==> src/rtl/multi_cycle_control.sv <==
// Multi-cycle MIPS-subset control unit.
// A Moore FSM sequences fetch/decode/execute/writeback over a unified memory
// with a mem_ready handshake. pc_en and ir_write are the only outputs that also
// depend on inputs. The retired-instruction counter advances on every completed
// instruction, and an unknown opcode parks the FSM in ILLEGAL until reset.
module multi_cycle_control #(
  parameter int CNT_W = 32
) (
  input  logic             clk,
  input  logic             reset,
  input  logic [5:0]       opcode,
  input  logic             zero,
  input  logic             mem_ready,
  output logic             pc_en,
  output logic             iord,
  output logic             mem_read,
  output logic             mem_write,
  output logic             ir_write,
  output logic             reg_write,
  output logic             reg_dst,
  output logic             mem_to_reg,
  output logic             alu_src_a,
  output logic [1:0]       alu_src_b,
  output logic [1:0]       alu_op,
  output logic [1:0]       pc_source,
  output logic             illegal,
  output logic [CNT_W-1:0] instr_retired
);

  localparam logic [5:0] OP_RTYPE = 6'b000000;
  localparam logic [5:0] OP_LW    = 6'b100011;
  localparam logic [5:0] OP_SW    = 6'b101011;
  localparam logic [5:0] OP_BEQ   = 6'b000100;
  localparam logic [5:0] OP_BNE   = 6'b000101;
  localparam logic [5:0] OP_J     = 6'b000010;
  localparam logic [5:0] OP_ADDI  = 6'b001000;
  localparam logic [5:0] OP_ANDI  = 6'b001100;
  localparam logic [5:0] OP_ORI   = 6'b001101;
  localparam logic [5:0] OP_SLTI  = 6'b001010;

  typedef enum logic [3:0] {
    RST, FETCH, DECODE, MEM_ADDR, MEM_RD, MEM_WB, MEM_WR,
    R_EXEC, R_WB, I_EXEC, I_WB, BRANCH, JUMP, ILLEGAL
  } state_t;

  state_t           state_reg, state_next;
  logic [CNT_W-1:0] retired_reg;
  logic             retire;

  // State register; reset takes effect immediately, even mid-stall.
  always_ff @(posedge clk or posedge reset) begin
    if (reset) state_reg <= RST;
    else       state_reg <= state_next;
  end

  // Retired-instruction counter; wraps naturally at 2^CNT_W.
  always_ff @(posedge clk or posedge reset) begin
    if (reset)       retired_reg <= '0;
    else if (retire) retired_reg <= retired_reg + CNT_W'(1);
  end

  assign instr_retired = retired_reg;

  // Next-state and output decode; everything defaults to idle.
  always_comb begin
    state_next = state_reg;
    retire     = 1'b0;
    pc_en      = 1'b0;
    iord       = 1'b0;
    mem_read   = 1'b0;
    mem_write  = 1'b0;
    ir_write   = 1'b0;
    reg_write  = 1'b0;
    reg_dst    = 1'b0;
    mem_to_reg = 1'b0;
    alu_src_a  = 1'b0;
    alu_src_b  = 2'b00;
    alu_op     = 2'b00;
    pc_source  = 2'b00;
    illegal    = 1'b0;
    case (state_reg)
      RST: state_next = FETCH;
      FETCH: begin
        // PC+4 is computed every fetch cycle but only committed with the IR.
        mem_read  = 1'b1;
        alu_src_b = 2'b01;
        ir_write  = mem_ready;
        pc_en     = mem_ready;
        if (mem_ready) state_next = DECODE;
      end
      DECODE: begin
        // Branch target computed speculatively while the opcode is decoded.
        alu_src_b = 2'b11;
        case (opcode)
          OP_RTYPE:                          state_next = R_EXEC;
          OP_LW, OP_SW:                      state_next = MEM_ADDR;
          OP_BEQ, OP_BNE:                    state_next = BRANCH;
          OP_J:                              state_next = JUMP;
          OP_ADDI, OP_ANDI, OP_ORI, OP_SLTI: state_next = I_EXEC;
          default:                           state_next = ILLEGAL;
        endcase
      end
      MEM_ADDR: begin
        alu_src_a = 1'b1;
        alu_src_b = 2'b10;
        // IR is stable here, so lw/sw can be told apart without latching.
        if (opcode == OP_LW)      state_next = MEM_RD;
        else if (opcode == OP_SW) state_next = MEM_WR;
        else                      state_next = ILLEGAL;
      end
      MEM_RD: begin
        iord     = 1'b1;
        mem_read = 1'b1;
        if (mem_ready) state_next = MEM_WB;
      end
      MEM_WB: begin
        reg_write  = 1'b1;
        mem_to_reg = 1'b1;
        state_next = FETCH;
        retire     = 1'b1;
      end
      MEM_WR: begin
        iord      = 1'b1;
        mem_write = 1'b1;
        if (mem_ready) begin
          state_next = FETCH;
          retire     = 1'b1;
        end
      end
      R_EXEC: begin
        alu_src_a  = 1'b1;
        alu_op     = 2'b10;
        state_next = R_WB;
      end
      R_WB: begin
        reg_write  = 1'b1;
        reg_dst    = 1'b1;
        state_next = FETCH;
        retire     = 1'b1;
      end
      I_EXEC: begin
        alu_src_a  = 1'b1;
        alu_src_b  = 2'b10;
        alu_op     = 2'b11;
        state_next = I_WB;
      end
      I_WB: begin
        reg_write  = 1'b1;
        state_next = FETCH;
        retire     = 1'b1;
      end
      BRANCH: begin
        alu_src_a  = 1'b1;
        alu_op     = 2'b01;
        pc_source  = 2'b01;
        pc_en      = (opcode == OP_BNE) ? ~zero : zero;
        state_next = FETCH;
        retire     = 1'b1;
      end
      JUMP: begin
        pc_source  = 2'b10;
        pc_en      = 1'b1;
        state_next = FETCH;
        retire     = 1'b1;
      end
      ILLEGAL: illegal = 1'b1;
      default: state_next = RST;
    endcase
  end

endmodule

==> config.mk <==
export PLATFORM = ihp-sg13g2
export DESIGN_NAME = multi_cycle_control
export DESIGN_NICKNAME = d
export VERILOG_FILES = /design/src/rtl/multi_cycle_control.sv
export SDC_FILE = /design/constraint.sdc
export NUM_CORES = 1
export LEC_CHECK = 0
export ABC_AREA = 1
export ABC_CLOCK_PERIOD_IN_PS = 3100
export BUFFER_PORTS_ARGS = -buffer_cell sg13g2_buf_1
export CORE_ASPECT_RATIO = 1.1
export CORE_MARGIN = 24
export CORE_UTILIZATION = 57
export DETAILED_ROUTE_END_ITERATION = 7
export PLACE_DENSITY_LB_ADDON = 0.2
export SYNTH_ARGS = -nofsm -noshare
export SYNTH_HDL_FRONTEND = slang
export SYNTH_SLANG_ARGS = --single-unit
==> constraint.sdc <==
create_clock -name clk -period 3.1 [get_ports clk]
set_input_delay 0 -clock clk [delete_from_list [all_inputs] [get_ports clk]]
set_output_delay 0 -clock clk [all_outputs]
set_load 0.01 [all_outputs]
==> flow_summary_export.csv <==
group,metric,value,unit
timing,drv_slew,0,
worst_setup_path,cp.required,3.20,ns
floorplanning,row_count,21,
final_layout,nets,325,
floorplanning,die_area,0.0161,mm2
drt,drc,0,
timing,holdWs,0.0630,ns
drt,drtIter0Drc,107,
synth,synth_top_cell_area_share,49.7,%
synth,syn_inst,242,
worst_setup_path,r2r_cells,10,
timing,setup_tns,0,ns
timing,relSlewSlack,84.2,%
worst_setup_path,crit_path_start_kind,"register",
pwr,powerDensity,311,mW/mm2
timing,setup_viol,0,
worst_setup_path,path_cells,"inv_2 -> nor2_2 -> nand2_1 -> nand2_1 -> nor2_1 -> nand2_2 -> nand3_1 -> nor2b_2 -> nand3_1 -> xnor2_1",
pwr,p_leak,129,nW
synth,yosys_warnings,1,
final_layout,fin_util,69.6,%
synth,synth_xor_area_share,7.77,%
timing,finalWorstSetupSlack,1.66,ns
synth,syn_avg_cell_area,14.7,um2
synth,yosys.cell_count.top_type,"inv_1",
global_routing,grt_pass1_vias,1703,
placed_design,place_inst,304,
floorplanning,die-width,123,um
timing,skew,0.00684,ns
synth,synth_nets,252,
global_routing,grt_max_degree,9,
cts,cts_max_level,3,
placed_design,dp_hpwl,5470,um
synth,synth_ff_type,"dfrbpq_1",
cts,cts_root_buffer,"buf_4",
cts,cts_resized,0,
synth,synth_comb_area_leader,"simple AND/OR/NAND/NOR gates",
cts,hold_buffers,0,
worst_setup_path,critical_path.endpoint_type,"register",
worst_setup_path,r2r_slack,1.66,ns
pwr,p_total,1.29,mW
synth,synthSimpleGateAreaFrac,28.0,%
placed_design,gp_congestion,0.506,
drt,drt-pass1-iter-count,4,
cts,cts_buffers,9,
floorplanning,die_h,131,um
global_routing,grt_pass1_wl,10700,um
hold_path,hold_path.class,"input port to async pin",
final_layout,layout-drive-gt1-share,8.83,%
floorplanning,taps,0,
worst_setup_path,cp_slowest_cell,"dfrbpq_1",
worst_setup_path,worstReg2RegStart,"state_reg[3]",
flow_run,drv_cap,0,
synth,yosys_register_bits,36,
pwr,ir_drop,5.69,mV
timing,max_freq,695,MHz
cts,postCtsSetupRepairBufs,0,
drt,ant_nets,0,
drt,routed_wl,6590,um
global_routing,overflow,0,
synth,yosys-top-cells-area,"dfrbpq_1 50%, inv_1 6.9%, nand2_1 6.1%, nor2_1 5.7%, xnor2_1 5.7%",
synth,syn_area,0.00355,mm2
placed_design,dp_slack,1.66,ns
worst_setup_path,cpLargestDelayFamily,"simple AND/OR/NAND/NOR gates",
timing,rsz0062_at_grt,"no",
drt,vias,1666,
placed_design,port_buffers,57,
drt,routedWlPerCell,20.8,um
worst_setup_path,worst_ep_arrival_time,1.54,ns
cts,clk_pin_slew,0.04,ns
worst_setup_path,cp_max_fo,7,
cts,clk_latency,0.22,ns
synth,synth_cell_types,22,
cts,cts_tree,"built",
drt,via_per_inst,5.26,
floorplanning,core_area,0.00594,mm2
final_layout,largest_reg_flops,32,
final_layout,fill_cells,315,
timing,hold_viol_final,0,
worst_setup_path,path_buf_inv,1,
worst_setup_path,cp_slowest_stage_delay,0.27,ns
final_layout,fin_area,0.00414,mm2
timing,fin_crit_sh,46.4,%
timing,max_slew.worst_pin.slew,0.396,ns
global_routing,grtUsageTotal,5.85,%
timing,layout_min_cycle_time,1.44,ns
final_layout,synthToLayoutAreaGrowth,16.5,%
global_routing,antenna_found_initial,0,
synth,synth_compound_area_share,6.13,%
synth,synth_top_area_cell,"dfrbpq_1",
floorplanning,pin_count,58,
synth,yosysSeqAreaShare,49.7,%
synth,yosys-top-cells-count,"45 x inv_1, 36 x dfrbpq_1, 30 x nand2_1, 28 x nor2_1, 19 x nand3_1",
status,outcome,"finished, final reports clean",
floorplanning,initial_core_util,59.7,%
cts,cts_sinks,36,
cts,cts_max_path_buffers,2,
final_layout,diodes,0,
placed_design,post_dp_cell_area,0.00398,mm2
synth,muxShareOfSynthArea,0,%
timing,fanout_violations,0,
worst_setup_path,crit_type,"register to register",
final_layout,layoutNonFillerInstCount,317,
worst_setup_path,r2r-end,"instr_retired[31]",
==> layout make-up <==
| type | instances | area (um2) | share of cell area (%) |
|---|---|---|---|
| Sequential cell | 36 | 1760 | 42.7 |
| Multi-Input combinational cell | 157 | 1490 | 36.0 |
| Timing Repair Buffer | 63 | 457 | 11.1 |
| Inverter | 48 | 274 | 6.63 |
| Clock buffer | 9 | 131 | 3.16 |
| Clock inverter | 4 | 21.8 | 0.527 |
==> worst register-to-register path: cells and delay by family (launching register included) <==
kind                      cells  stage delay, ns
and+or+nand+nor               8            0.88
DFF                           1            0.27
xor gates and xnor gates      1            0.11
buffers and inverters         1            0.06
==> power breakdown <==
part / switching (mW) / internal, mW / total, mW
logic: 0.199 / 0.116 / 0.315
registers: 0.0546 / 0.703 / 0.758
clock network: 0.103 / 0.110 / 0.213
total: 0.357 / 0.929 / 1.29
==> cells in the final DEF, fill, tap and decap left out, types with 5 or more instances in the layout <==
cell type,netlist,final
xnor2_1,14,14
xor2_1,5,5
dfrbpq_1,36,36
nor2b_1,6,6
nor2_1,28,28
inv_1,45,49
nand4_1,6,6
o21ai_1,10,10
nand2_2,7,7
buf_4,0,9
buf_1,0,63
nand3_1,19,19
a21oi_1,14,14
nand2_1,30,30
==> per-layer routing <==
layer	global-route usage, %	wire, um
Metal5	0	0
Metal2	16.3	3930
Metal4	0.0569	49
Metal3	8.03	2610
==> worst max-delay path by stage <==
stage / startpoint / end / depth (start not counted)
finish: state_reg[3] / instr_retired[31] / 10
global route: state_reg[3] / instr_retired[31] / 10
CTS: state_reg[3] / instr_retired[31] / 10
detailed placement: state_reg[3] / instr_retired[31] / 10
global placement: state_reg[3] / instr_retired[31] / 10
floorplan: state_reg[0] / instr_retired[31] / 10
==> logic make-up after synthesis <==
group,Yosys count
simple gates,114
buf+inv,49
flops,36
compound gates,24
xor+xnor,19
Note: power is estimated with default switching activity, not from simulation.
